<file path="config.mk">
export PLATFORM = ihp-sg13g2
export DESIGN_NAME = id_dispatch_buffer_flat
export DESIGN_NICKNAME = d
export VERILOG_FILES = /design/src/rtl/id_dispatch_buffer_if.sv /design/src/rtl/id_dispatch_buffer.sv /design/src/flat_wrapper.sv
export SDC_FILE = /design/constraint.sdc
export NUM_CORES = 1
export LEC_CHECK = 0
export ABC_AREA = 1
export BUFFER_PORTS_ARGS = -buffer_cell sg13g2_buf_2
export CORE_AREA = 25 25 294 431
export CTS_BUF_LIST = sg13g2_buf_2
export CTS_CLUSTER_SIZE = 8
export DETAILED_ROUTE_END_ITERATION = 16
export DIE_AREA = 0 0 319 456
export PLACE_DENSITY = 0.63
export SYNTH_ARGS = -nofsm -noshare
export SYNTH_HDL_FRONTEND = slang
export SYNTH_SLANG_ARGS = --single-unit
</file>
<file path="constraint.sdc">
create_clock -name clock -period 1.9 [get_ports clock]
set_input_delay 0.19 -clock clock [delete_from_list [all_inputs] [get_ports clock]]
set_output_delay 0.19 -clock clock [all_outputs]
set_load 0.05 [all_outputs]
</file>
<file path="src/rtl/id_dispatch_buffer_if.sv">
// Decoder-side and dispatch-side handshake bundle for id_dispatch_buffer.
// The buffer uses the slave view; the producer/consumer side uses master.
interface id_dispatch_buffer_if;
  logic        in_valid;
  logic [31:0] in_inst;
  logic [31:0] in_pc;
  logic [2:0]  in_fu;
  logic        in_ready;
  logic        alu_ready;
  logic        mult_ready;
  logic        lsq_ready;
  logic        br_ready;
  logic        out_valid;
  logic [31:0] out_inst;
  logic [31:0] out_pc;
  logic [2:0]  out_fu;
  logic        out_illegal;
  logic        out_fire;

  modport slave (
    input  in_valid, in_inst, in_pc, in_fu,
    input  alu_ready, mult_ready, lsq_ready, br_ready,
    output in_ready,
    output out_valid, out_inst, out_pc, out_fu, out_illegal, out_fire
  );

  modport master (
    output in_valid, in_inst, in_pc, in_fu,
    output alu_ready, mult_ready, lsq_ready, br_ready,
    input  in_ready,
    input  out_valid, out_inst, out_pc, out_fu, out_illegal, out_fire
  );
endinterface

</file>
<file path="src/rtl/id_dispatch_buffer.sv">
// In-order decode-to-dispatch FIFO, steered by FU class, with squash and stall counter.
// Optional DISPATCH_BYPASS_EN: zero-latency pass-through when the buffer is empty.
module id_dispatch_buffer #(
  parameter int DEPTH = 8,
  parameter int CNT_W = 16
) (
  input  logic                     clock,
  input  logic                     reset,
  input  logic                     squash,
  id_dispatch_buffer_if.slave      dif,
  output logic [$clog2(DEPTH):0]   count,
  output logic [CNT_W-1:0]         stall_cycles
);

  // Handshake: an instruction moves in when in_valid && in_ready (in_ready from
  // registered occupancy only), and out when out_valid && class-ready, i.e. out_fire.
  localparam int PTR_W = $clog2(DEPTH);
  localparam logic [PTR_W:0]   FULL_CNT = DEPTH[PTR_W:0];
  localparam logic [PTR_W-1:0] PTR_ONE  = PTR_W'(1);
  localparam logic [PTR_W:0]   CNT_ONE  = (PTR_W+1)'(1);

  logic [PTR_W-1:0] head_q, head_d, tail_q, tail_d;
  logic [PTR_W:0]   count_q, count_d;
  logic [CNT_W-1:0] stall_q, stall_d;
  logic [DEPTH-1:0] vld_q, vld_d;

  logic [31:0]      inst_mem [DEPTH];
  logic [31:0]      pc_mem   [DEPTH];
  logic [2:0]       fu_mem   [DEPTH];
  logic [DEPTH-1:0] ill_mem;

  logic       in_ill;
  logic [2:0] in_fu_n;
  logic       head_valid, head_sel, bypass, enq, deq;

  function automatic logic class_ready(input logic [2:0] fu, input logic alu,
                                       input logic mult, input logic lsq, input logic br);
    case (fu)
      3'b001:  return alu;
      3'b010:  return mult;
      3'b011:  return lsq;
      default: return br;
    endcase
  endfunction

  always_comb begin
    in_ill  = !(dif.in_fu inside {3'b001, 3'b010, 3'b011, 3'b100});
    in_fu_n = in_ill ? 3'b100 : dif.in_fu;
  end

  assign head_valid   = (count_q != '0);
  assign head_sel     = class_ready(fu_mem[head_q], dif.alu_ready, dif.mult_ready,
                                    dif.lsq_ready, dif.br_ready);
  assign dif.in_ready = (count_q != FULL_CNT);

`ifdef DISPATCH_BYPASS_EN
  assign bypass = (count_q == '0) && dif.in_valid && !squash &&
                  class_ready(in_fu_n, dif.alu_ready, dif.mult_ready,
                              dif.lsq_ready, dif.br_ready);
`else
  assign bypass = 1'b0;
`endif

  assign enq = dif.in_valid && dif.in_ready && !squash && !bypass;
  assign deq = head_valid && head_sel && !squash;

  always_comb begin
    dif.out_valid   = 1'b0;
    dif.out_inst    = '0;
    dif.out_pc      = '0;
    dif.out_fu      = '0;
    dif.out_illegal = 1'b0;
    dif.out_fire    = 1'b0;
    if (bypass) begin
      dif.out_valid   = 1'b1;
      dif.out_inst    = dif.in_inst;
      dif.out_pc      = dif.in_pc;
      dif.out_fu      = in_fu_n;
      dif.out_illegal = in_ill;
      dif.out_fire    = 1'b1;
    end else if (head_valid) begin
      dif.out_valid   = 1'b1;
      dif.out_inst    = inst_mem[head_q];
      dif.out_pc      = pc_mem[head_q];
      dif.out_fu      = fu_mem[head_q];
      dif.out_illegal = ill_mem[head_q];
      dif.out_fire    = deq;
    end
  end

  always_comb begin
    head_d  = head_q;
    tail_d  = tail_q;
    count_d = count_q;
    vld_d   = vld_q;
    stall_d = stall_q;
    if (squash) begin
      head_d  = '0;
      tail_d  = '0;
      count_d = '0;
      vld_d   = '0;
    end else begin
      if (enq) begin
        tail_d         = tail_q + PTR_ONE;
        vld_d[tail_q]  = 1'b1;
      end
      if (deq) begin
        head_d         = head_q + PTR_ONE;
        vld_d[head_q]  = 1'b0;
      end
      if (enq && !deq)      count_d = count_q + CNT_ONE;
      else if (deq && !enq) count_d = count_q - CNT_ONE;
    end
    // Saturates rather than wraps so long stalls stay visible.
    if (dif.out_valid && !dif.out_fire && !squash && (stall_q != '1))
      stall_d = stall_q + CNT_W'(1);
  end

  always_ff @(posedge clock or posedge reset) begin
    if (reset) begin
      head_q  <= '0;
      tail_q  <= '0;
      count_q <= '0;
      stall_q <= '0;
      vld_q   <= '0;
    end else begin
      head_q  <= head_d;
      tail_q  <= tail_d;
      count_q <= count_d;
      stall_q <= stall_d;
      vld_q   <= vld_d;
    end
  end

  // Payload storage needs no reset: it is only observed behind count_q != 0.
  always_ff @(posedge clock) begin
    if (enq) begin
      inst_mem[tail_q] <= dif.in_inst;
      pc_mem[tail_q]   <= dif.in_pc;
      fu_mem[tail_q]   <= in_fu_n;
      ill_mem[tail_q]  <= in_ill;
    end
  end

  assign count        = count_q;
  assign stall_cycles = stall_q;

endmodule
</file>
<file path="src/flat_wrapper.sv">
// flat-port wrapper written by rule: the top's interface ports become plain ports
module id_dispatch_buffer_flat 
#(
  parameter int DEPTH = 8,
  parameter int CNT_W = 16
)
  (clock, reset, squash, count, stall_cycles, dif_in_valid, dif_in_inst, dif_in_pc, dif_in_fu, dif_alu_ready, dif_mult_ready, dif_lsq_ready, dif_br_ready, dif_in_ready, dif_out_valid, dif_out_inst, dif_out_pc, dif_out_fu, dif_out_illegal, dif_out_fire);
  id_dispatch_buffer_if dif_i ();
  input  logic clock;
  input  logic reset;
  input  logic squash;
  output logic [$clog2(DEPTH):0] count;
  output logic [CNT_W-1:0] stall_cycles;
  input wire logic [$bits(dif_i.in_valid)-1:0] dif_in_valid;
  input wire logic [$bits(dif_i.in_inst)-1:0] dif_in_inst;
  input wire logic [$bits(dif_i.in_pc)-1:0] dif_in_pc;
  input wire logic [$bits(dif_i.in_fu)-1:0] dif_in_fu;
  input wire logic [$bits(dif_i.alu_ready)-1:0] dif_alu_ready;
  input wire logic [$bits(dif_i.mult_ready)-1:0] dif_mult_ready;
  input wire logic [$bits(dif_i.lsq_ready)-1:0] dif_lsq_ready;
  input wire logic [$bits(dif_i.br_ready)-1:0] dif_br_ready;
  output wire logic [$bits(dif_i.in_ready)-1:0] dif_in_ready;
  output wire logic [$bits(dif_i.out_valid)-1:0] dif_out_valid;
  output wire logic [$bits(dif_i.out_inst)-1:0] dif_out_inst;
  output wire logic [$bits(dif_i.out_pc)-1:0] dif_out_pc;
  output wire logic [$bits(dif_i.out_fu)-1:0] dif_out_fu;
  output wire logic [$bits(dif_i.out_illegal)-1:0] dif_out_illegal;
  output wire logic [$bits(dif_i.out_fire)-1:0] dif_out_fire;
  assign dif_i.in_valid = dif_in_valid;
  assign dif_i.in_inst = dif_in_inst;
  assign dif_i.in_pc = dif_in_pc;
  assign dif_i.in_fu = dif_in_fu;
  assign dif_i.alu_ready = dif_alu_ready;
  assign dif_i.mult_ready = dif_mult_ready;
  assign dif_i.lsq_ready = dif_lsq_ready;
  assign dif_i.br_ready = dif_br_ready;
  assign dif_in_ready = dif_i.in_ready;
  assign dif_out_valid = dif_i.out_valid;
  assign dif_out_inst = dif_i.out_inst;
  assign dif_out_pc = dif_i.out_pc;
  assign dif_out_fu = dif_i.out_fu;
  assign dif_out_illegal = dif_i.out_illegal;
  assign dif_out_fire = dif_i.out_fire;
  id_dispatch_buffer #(.DEPTH(DEPTH), .CNT_W(CNT_W)) u_core (.clock(clock), .reset(reset), .squash(squash), .dif(dif_i), .count(count), .stall_cycles(stall_cycles));
endmodule
</file>
==> flow_summary.toml, run 1 <==
[final_layout]
reg_area_sq_mm = 0.02794
final_layout_size_suffix_gt1_share_pct = 17.09
fin_cells = 4172
insertedDiodeCount = 0
post-route-cell-area_sq_mm = 0.06327
filler_cell_count = 5803
multi_input_comb_area_sq_mm = 0.01800
area_delta_synth_final_pct = 30.85
nets = 4191

[synthesis]
synth_top_cells_by_area = "sg13g2_dfrbpq_1 (58%), sg13g2_o21ai_1 (7.5%), sg13g2_nand2_1 (7.2%), sg13g2_nand3_1 (5.1%), sg13g2_nand2b_1 (4.9%)"
yosys_warnings = 1
synthDominantCellAreaShare_pct = 57.75
synth_flop_cell = "sg13g2_dfrbpq_1"
part_of_the_yosys_area_used_for_sequential_elements_pct = 57.75
synthesis.area_sq_mm = 0.04835
synth_cells = 2908
synth.ff_latch_count = 570
synth_top_cells_by_count = "sg13g2_dfrbpq_1 (570), sg13g2_nand2_1 (479), sg13g2_o21ai_1 (399), sg13g2_nand3_1 (274), sg13g2_nand2b_1 (262)"
cell_type_with_the_highest_aggregate_area_in_the_netlist = "sg13g2_dfrbpq_1"
post_synth_num_cell_types = 32
synthesis.area_per_instance_sq_um = 16.63
synth.most_common_cell = "sg13g2_dfrbpq_1"

[detailed_routing]
via_per_instance_ratio = 5.635
drt_pass1_iterations = 5
postRouteWirelength_mm = 110.4
route.antenna.remaining_nets = 0
num_vias = 23509
detailroute.wirelength.metal4_mm = 3.569
routedLengthmetal2_mm = 61.97
drc = 0
avgRoutedWirePerCell_microns = 26.47
dr_wl_metal3_mm = 44.88
initialDrtViolationCount = 1346

[cts]
worst_setup_hold_path_clk_slew_ps = 70
cts.path.max_buffers = 4
htreeDepth = 5
clk_latency_ps = 660
numCtsBuffers = 177
clock_tree.root_cell = "sg13g2_buf_2"
clock_tree_from_tritoncts = "built"
cts_sinks = 570

[sta]
grt_setup_unrepaired = "true"
setup_viol_count_final = 73
drv_fanout = 1
fin_ws_ps = -376.3
post-route-period-util_pct = 119.8
slew_headroom_pct = 85.41
timing_worst_slew_pin_value_ps = 365.9
final.setup_skew_ps = 34.90
setup-tns-final_ps = -12080
finalWorstPathRequiredPeriod_ps = 2276
report.final.slew_viol_count = 0
hold_viol_final = 0
timing.fmax_mhz = 439.3

[outcome]
violations = "fanout limit, setup timing"
run_status = "finished, violations left"

[global_routing]
grt-ovfl-total = 0
grt_pass1_wl_mm = 165.2
initial_antenna_violation_count = 1
first_global_vias = 23592
maximum_number_of_pins_on_one_net_before_global_route_repair = 17
globalRouteTotalUtil_pct = 9.516

[critical_path]
critical_path_peak_fanout = 8
critPathRequiredTime_ps = 2410
worst_setup_path_end_kind = "register"
cp.arrival_ps = 2790
crit_type = "register to register"
critical_path.startpoint_type = "register"

[place]
dp_hpwl_mm = 80.56
place_congestion = 0.5036
place_inst = 3758
portBuffers = 165
dpl-instance-area_sq_mm = 0.05491

[die]
tapcell.inserted = 0
pin_count = 166
die_height_microns = 456
chipWidth_microns = 319
core_sq_mm = 0.1085
total_die_area_sq_mm = 0.1455
start_util_pct = 44.56
rows = 107

[worst_hold_path]
min_path_type = "input pin to register"

[power_and_ir_drop]
power.ir.vdd_worst_v = 0.01687
report.power.total_w = 0.04301
p_per_area_mw_per_mm2 = 679.8
power.static_leakage_nw = 3247

[run]
cap_viol_max_count = 0
worst max-delay path: stages (launching register included):
cell,delay (ps)
sg13g2_dfrbpq_2,260
sg13g2_buf_8,120
sg13g2_inv_16,40
sg13g2_nor2_1,150
sg13g2_nor3_2,60
sg13g2_nand2b_1,110
sg13g2_inv_1,60
sg13g2_nor2_2,40
sg13g2_o21ai_1,120
sg13g2_nand2b_2,70
sg13g2_nand3_1,70
sg13g2_buf_4,110
sg13g2_buf_1,90
sg13g2_buf_8,80
sg13g2_buf_8,60
sg13g2_buf_8,60
sg13g2_buf_8,60
sg13g2_buf_8,70
sg13g2_nand3_1,120
sg13g2_a21oi_2,130
sg13g2_nand2_2,70
sg13g2_nand2_1,50
sg13g2_nand2_1,50
sg13g2_nand3_1,40
sg13g2_nand2_1,50
sequential cells by signal, summed over array words and instances, names as in the netlist:
register and flops:
u_core.count 4, u_core.tail_q 3, u_core.head_q 3, u_core.fu_mem 24
u_core.ill_mem 8, u_core.pc_mem 256, u_core.inst_mem 256, u_core.stall_cycles 16
stage by stage:
step | utilization [%] | hold slack (ps) | setup WS, ps
finish | 58.30 | 143.1 | -376.3
global route | 58.30 | 26.86 | -460.6
CTS | 56.40 | 7.496 | -218.1
detailed placement | 50.60 | 278.5 | 37.40
global placement | 50.60 | 274.5 | 13.24
floorplan | - | 265.7 | 9.586
final timing paths:
kind	from	endpoint	slack (ps)	cells after the start
worst max-delay path	u_core.head_q[0]	u_core.count[3]	-380	24
worst min-delay path	dif_br_ready	u_core.head_q[2]	140	8
worst max register to register	u_core.head_q[0]	u_core.count[3]	-380	24
worst min register to register	u_core.pc_mem[5][29]	u_core.pc_mem[5][29]	290	2
max in group asynchronous	reset	u_core.stall_cycles[1]	1120	5
min in group asynchronous	reset	u_core.stall_cycles[15]	270	3
layer usage:
metal / global-route usage (%) / part of all wire [%]
Metal2: 24.63 / 56
Metal3: 14.25 / 41
Metal4: 0.2344 / 3.2
Metal5: 0 / 0.022
cell families (layout without fill, tap and decap cells):
| group | after synthesis | in the layout | share of synthesized area [%] |
|---|---|---|---|
| simple gates | 1285 | 1285 | 22.35 |
| flops | 570 | 570 | 57.75 |
| other cells | 1 | 544 | 0.01501 |
| compound gates | 680 | 680 | 13.03 |
| mux | 26 | 26 | 0.9757 |
| buf+inv | 330 | 1051 | 5.396 |
| xor+xnor | 16 | 16 | 0.4803 |
power breakdown:
part	internal, W	total [W]	switching, W
Combinational	0.00793	0.0161	0.00818
Clock	0.00194	0.00499	0.00305
Sequential	0.0207	0.0219	0.00117
cell type report:
cell class                 instances  share of cell area [%]
multi-input combinational       2007                   28.44
timing repair buffer             716                   17.11
tie                              544                   6.240
clock buffer                     177                   2.538
clock inverter                    58                  0.5105
sequential                       570                   44.16
inverter                         100                   1.004
timing repair:
action	in CTS	in global routing
hold endpoints to repair	549	8
resized for setup	470	189
setup endpoints to repair	70	336
hold buffers	71	1
pin swaps	73	125
setup buffers	47	85
cell usage in the layout, fill, tap and decap left out, types with 12 or more instances in the layout:
master	instances
sg13g2_a22oi_1	70
sg13g2_nand2_1	460
sg13g2_mux2_1	26
sg13g2_buf_2	348
sg13g2_o21ai_1	399
sg13g2_nor2_1	149
sg13g2_nand3_1	274
sg13g2_inv_1	146
sg13g2_a21oi_1	201
sg13g2_nor2_2	21
sg13g2_buf_8	154
sg13g2_buf_1	227
sg13g2_and3_2	24
sg13g2_buf_4	44
sg13g2_buf_16	48
sg13g2_nand2_2	38
sg13g2_tiehi	544
sg13g2_and3_1	41
sg13g2_xnor2_1	12
sg13g2_nand2b_1	262
sg13g2_dlygate4sd3_1	72
sg13g2_dfrbpq_1	561
Note: power is estimated with default switching activity, not from simulation.
==> run 2: changes to the inputs <==
Settings changed: ABC_AREA 1 to not set, CORE_AREA 25 25 294 431 to 25 25 294 430, DIE_AREA 0 0 319 456 to 0 0 319 455.
==> flow_summary.toml, run 2 <==
[final_layout]
mostFrequentLayoutCells = "sg13g2_dfrbpq_1 (565), sg13g2_tiehi (544), sg13g2_mux2_1 (519), sg13g2_buf_2 (341), sg13g2_mux4_1 (135)"
fin_cells = 2880
largest_registers = "u_core.inst_mem (256), u_core.pc_mem (256), u_core.fu_mem (24)"
filler_cell_count = 5447
post-route-cell-area_sq_mm = 0.05993
layout_commonest_cell = "sg13g2_dfrbpq_1"
nets = 2896
final_layout_size_suffix_gt1_share_pct = 24.10
insertedDiodeCount = 0
area_delta_synth_final_pct = 24.26

[critical_path]
critPathRequiredTime_ps = 1710
worst_setup_path_end_kind = "output pin"
cp.arrival_ps = 1960
longest_individual_stage_delay_on_the_worst_path_ps = 270
cp_cell_sequence = "buf_8 > mux2_1 > mux4_1 > mux2_1 > a22oi_1 > nand3_1 > buf_8 > inv_8 > buf_16"
worst_path_dominant_cell_family = "multiplexers"
critical_path_peak_fanout = 7
crit_type = "register to output pin"
critical_path.startpoint_type = "register"
slowest_stage = "sg13g2_mux4_1"
crit_buf_inv = 4

[place]
dp_hpwl_mm = 66.58
place_congestion = 0.5195
place_inst = 2537
portBuffers = 165
dpl-instance-area_sq_mm = 0.05323

[synthesis]
synth_top_cells_by_area = "sg13g2_dfrbpq_1 (58%), sg13g2_mux2_1 (20%), sg13g2_mux4_1 (11%), sg13g2_nand2_1 (2.6%), sg13g2_buf_1 (1.8%)"
synth_cells = 1839
synth.most_common_cell = "sg13g2_dfrbpq_1"
part_of_the_yosys_area_used_for_sequential_elements_pct = 57.89
synth.ff_latch_count = 570
yosys_warnings = 1
synthesis.area_per_instance_sq_um = 26.23
cell_type_with_the_highest_aggregate_area_in_the_netlist = "sg13g2_dfrbpq_1"
synth_flop_cell = "sg13g2_dfrbpq_1"
synthDominantCellAreaShare_pct = 57.89
synthesis.area_sq_mm = 0.04823
post_synth_num_cell_types = 34
synth_top_cells_by_count = "sg13g2_dfrbpq_1 (570), sg13g2_mux2_1 (521), sg13g2_nand2_1 (170), sg13g2_mux4_1 (135), sg13g2_buf_1 (120)"

[global_routing]
grt_pass1_wl_mm = 139.5
initial_antenna_violation_count = 0
first_global_vias = 18301
globalRouteTotalUtil_pct = 8.205
maximum_number_of_pins_on_one_net_before_global_route_repair = 17
grt-ovfl-total = 0

[cts]
htreeDepth = 5
cts.path.max_buffers = 4
worst_setup_hold_path_clk_slew_ps = 60
cts_sinks = 570
clock_tree.root_cell = "sg13g2_buf_2"
clock_tree_from_tritoncts = "built"
clk_latency_ps = 640
numCtsBuffers = 177

[sta]
hold_viol_final = 0
finalWorstPathRequiredPeriod_ps = 2146
timing_worst_slew_pin_value_ps = 419.1
drv_fanout = 1
post-route-period-util_pct = 112.9
slew_headroom_pct = 83.29
timing.fmax_mhz = 466.0
setup-tns-final_ps = -1472
report.final.slew_viol_count = 0
grt_setup_unrepaired = "true"
setup_viol_count_final = 38
final.setup_skew_ps = 29.15
hold_slack_ps = 140.3
fin_ws_ps = -245.8

[power_and_ir_drop]
report.power.total_w = 0.03721
power.static_leakage_nw = 3405
power.ir.vdd_worst_v = 0.01364
p_per_area_mw_per_mm2 = 620.9

[detailed_routing]
initialDrtViolationCount = 670
detailroute.wirelength.metal4_microns = 748
dr_wl_metal3_mm = 40.01
drt_pass1_iterations = 4
route.antenna.remaining_nets = 0
via_per_instance_ratio = 5.672
drc = 0
num_vias = 16334
postRouteWirelength_mm = 92.78
routedLengthmetal2_mm = 52.02
avgRoutedWirePerCell_microns = 32.22
maxUsedRoutingLayer = "Metal5"

[die]
chipWidth_microns = 319
core_sq_mm = 0.1075
total_die_area_sq_mm = 0.1451
rows = 106
start_util_pct = 44.86
pin_count = 166
tapcell.inserted = 0
die_height_microns = 455

[run]
cap_viol_max_count = 0

[outcome]
violations = "fanout limit, setup timing"
run_status = "finished, violations left"

[worst_hold_path]
min_path_type = "input pin to register"
==> run 2: cell count changes after synthesis, moves of 67 or more <==
cell             previous run  this run
sg13g2_mux4_1               0       135
sg13g2_a21oi_1            209        79
sg13g2_nand2_1            479       170
sg13g2_o21ai_1            399        28
sg13g2_nand2b_1           262         7
sg13g2_inv_1               94         6
sg13g2_mux2_1              26       521
sg13g2_nand3_1            274        12
sg13g2_a22oi_1             70         3
sg13g2_nor2_1             161        30
==> run 2: power breakdown <==
part | internal, W | total (W) | switching [W]
Combinational | 0.00637 | 0.0114 | 0.00506
Sequential | 0.0198 | 0.0208 | 0.000962
Clock | 0.00194 | 0.00497 | 0.00303
==> run 2: worst reg2reg max path: cells and delay by family (launching register included) <==
kind	cells	stage delay (ps)
xor+xnor	1	110
buf+inv	6	590
flops	1	200
simple gates	3	350
mux	2	410
compound gates	2	230
==> run 2: worst paths after layout <==
path / end / slack, ps / from / depth (start not counted)
min in group asynchronous: u_core.stall_cycles[14] / 470 / reset / 3
max in group asynchronous: u_core.stall_cycles[6] / 1020 / reset / 5
min: u_core.count[3] / 140 / dif_br_ready / 8
min reg2reg: u_core.fu_mem[5][1] / 290 / u_core.fu_mem[5][1] / 2
max reg2reg: u_core.stall_cycles[5] / -110 / u_core.head_q[0] / 14
max: dif_out_fire / -250 / u_core.head_q[0] / 9
==> run 2: layout make-up <==
type | count | area (sq um) | share of cell area, %
clock inverters | 61 | 341.1 | 0.5691
clock buffers | 177 | 1606 | 2.679
multi-input cells | 1051 | 18750 | 31.28
inverters | 9 | 74.39 | 0.1241
flip-flops and latches | 570 | 27930 | 46.61
tie cells | 544 | 3948 | 6.588
repair buffers | 468 | 7285 | 12.15
==> run 2: cell families after synthesis <==
family                 after synthesis  synth area share, %
XOR/XNOR                            24               0.7223
flip-flops                         570                57.89
AO/OA/AOI/OAI                      115                2.219
buffers and inverters              217                4.736
AND/OR/NAND/NOR                    256                4.149
other                                1              0.01505
multiplexers                       656                30.26
==> run 2: repair_timing <==
item	CTS	global route
pin swaps	44	36
endpoints found under the hold margin	554	4
setup buffers	28	15
gates resized for setup	463	74
endpoints found under the setup margin	80	223
hold buffers	70	1
==> run 2: per-stage QoR <==
stage	utilization, %	setup WS, ps
floorplan	-	114.9
global placement	49.51	-72.90
global route	55.75	-495.3
finish	55.75	-245.8
CTS	55.28	-331.3
detailed placement	49.51	-111.5
==> run 2: layer usage <==
| layer | global-route usage, % | vias up |
|---|---|---|
| Metal1 | - | 8586 |
| Metal2 | 20.42 | 7624 |
| Metal3 | 12.99 | 120 |
| Metal4 | 0.1157 | 4 |
| Metal5 | 0 | - |
==> run 3: changes to the inputs <==
Settings changed: CORE_AREA 25 25 294 430 to 25 25 280 410, DIE_AREA 0 0 319 455 to 0 0 305 435, PLACE_DENSITY 0.63 to 0.69, REMOVE_ABC_BUFFERS set to 1.
==> flow_summary.toml, run 3 (synthesis gave the netlist of run 2 again) <==
[critical_path]
crit_path_start = "u_core.head_q[0]"
crit_type = "register to output pin"
slowest_stage = "sg13g2_mux4_1"
worst_setup_path_end_kind = "output pin"
reg2reg_slack_ps = 0
reg2reg_from = "u_core.head_q[0]"
critical_path_peak_fanout = 7
worst-r2r-cell-count = 11
critPathRequiredTime_ps = 1710
cp_cell_sequence = "mux2_1 > mux4_1 > mux2_1 > a22oi_1 > nand3_1 > buf_8 > inv_8 > buf_16"
crit_buf_inv = 3
longest_individual_stage_delay_on_the_worst_path_ps = 270
critical_path.startpoint_type = "register"
end_of_the_worst_register_to_register_path = "u_core.stall_cycles[4]"
cp.arrival_ps = 1980
worst_path_dominant_cell_family = "multiplexers"
crit_path_frequent_cell = "sg13g2_mux2_1"

[detailed_routing]
detailroute.wirelength.metal4_microns = 871
routedLengthmetal2_mm = 50.16
num_vias = 16291
initialDrtViolationCount = 686
postRouteWirelength_mm = 90.58
avgRoutedWirePerCell_microns = 31.48
via_per_instance_ratio = 5.662
drt_pass1_iterations = 4
dr_wl_metal3_mm = 39.52
drc = 0
route.antenna.remaining_nets = 0

[sta]
grt_setup_unrepaired = "true"
hold_viol_final = 0
finalWorstPathRequiredPeriod_ps = 2172
report.final.slew_viol_count = 0
timing_worst_slew_pin_value_ps = 380.3
fin_ws_ps = -271.7
setup_viol_count_final = 55
slew_headroom_pct = 84.83
setup-tns-final_ps = -5424
drv_fanout = 1
timing.fmax_mhz = 460.5
post-route-period-util_pct = 114.3
final.setup_skew_ps = 37.42

[global_routing]
maximum_number_of_pins_on_one_net_before_global_route_repair = 17
grt-ovfl-total = 0
grt_pass1_wl_mm = 137.7
first_global_vias = 18112
globalRouteTotalUtil_pct = 8.836
initial_antenna_violation_count = 1

[final_layout]
largest_registers = "u_core.inst_mem (256), u_core.pc_mem (256), u_core.fu_mem (24)"
insertedDiodeCount = 0
mostFrequentLayoutCells = "sg13g2_dfrbpq_1 (565), sg13g2_tiehi (544), sg13g2_mux2_1 (519), sg13g2_buf_2 (330), sg13g2_mux4_1 (135)"
area_delta_synth_final_pct = 23.42
core_occupancy_in_the_finished_layout_pct = 61.29
nets = 2899
layout_commonest_cell = "sg13g2_dfrbpq_1"
final_layout_size_suffix_gt1_share_pct = 21.69

[place]
dp_hpwl_mm = 65.51
place_congestion = 0.5237
portBuffers = 165

[outcome]
run_status = "finished, violations left"
violations = "fanout limit, setup timing"

[die]
start_util_pct = 49.66
rows = 101
total_die_area_sq_mm = 0.1327
die_height_microns = 435
chipWidth_microns = 305
tapcell.inserted = 0
pin_count = 166
core_sq_mm = 0.09712

[run]
cap_viol_max_count = 0

[cts]
htreeDepth = 5
clock_tree_from_tritoncts = "built"
worst_setup_hold_path_clk_slew_ps = 70
cts.path.max_buffers = 4
numCtsBuffers = 174
clk_latency_ps = 660
clock_tree.root_cell = "sg13g2_buf_2"
cts_sinks = 570

[power_and_ir_drop]
p_per_area_mw_per_mm2 = 616.4
power.static_leakage_nw = 2767
power.ir.vdd_worst_v = 0.008243

[worst_hold_path]
min_path_type = "input pin to register"
hold_start = "dif_br_ready"
timing.hold.worst_endpoint = "u_core.stall_cycles[15]"
hold_depth = 7
run 3: changes by cell type in the layout (fill, tap and decap cells not counted), sizes merged:
| cell | before | now |
|---|---|---|
| inv | 70 | 61 |
| buf | 574 | 580 |
run 3: cell type report:
| cell class | count | area, sq um |
|---|---|---|
| Clock inverter | 52 | 297.6 |
| Multi-Input combinational cell | 1051 | 18450 |
| Sequential cell | 570 | 27930 |
| Timing Repair Buffer | 474 | 7212 |
| Clock buffer | 177 | 1606 |
| Inverter | 9 | 78.02 |
| Fill cell | 4652 | 37600 |
| Tie cell | 544 | 3948 |
run 3: layer usage:
layer   global-route usage, %  up-vias  share of wire, %
Metal1                      -     8592                 -
Metal4                0.02236        6              0.96
Metal5                      0        -             0.030
Metal2                  22.09     7574                55
Metal3                  14.01      119                44
run 3: timing repair:
item | in CTS | in global routing
gates resized for setup | 331 | 80
pin swaps | 20 | 29
hold endpoints to repair | 556 | 0
endpoints found under the setup margin | 80 | 246
setup buffers | 15 | 19
gates cloned | 0 | 0
hold buffers | 71 | 0
run 3: worst register-to-register path: stages (launching register included):
cell             delay [ps]
sg13g2_dfrbpq_2         250
sg13g2_mux2_1           190
sg13g2_mux4_1           270
sg13g2_buf_1            110
sg13g2_nor2_1            70
sg13g2_o21ai_1          100
sg13g2_buf_1            100
sg13g2_a221oi_1         160
sg13g2_buf_2            150
sg13g2_and3_2           160
sg13g2_nand3_1           90
sg13g2_xnor2_1          100
run 3: per-stage QoR:
step                total power (W)  instance area, sq um  hold WS, ps  worst slack [ps]  cells
floorplan                   0.02774                 49960        245.9             -4225   2174
global placement            0.02943                 53610        271.2             22.48   2544
detailed placement          0.02963                 53610        278.7            -50.66   2544
CTS                         0.03625                 58850        73.73            -318.3   2859
global route                0.03813                 59530        36.28            -452.5   2877
finish                      0.03670                 59530        105.5            -271.7   2877
run 3: worst max path at each step:
stage | depth (start not counted) | endpoint | slack [ps]
3_5_place_dp | 10 | u_core.stall_cycles[4] | -50
4_1_cts | 8 | dif_out_fire | -320
5_1_grt | 9 | dif_out_fire | -450
3_3_place_gp | 7 | dif_out_pc[29] | 20
6_report | 8 | dif_out_fire | -270
2_1_floorplan | 8 | u_core.stall_cycles[4] | -4220
run 3: report_power, final:
group	switching [W]	internal, W
logic	0.00486	0.00609
registers	0.000991	0.0198
clock network	0.00298	0.00193
total	0.00883	0.0279
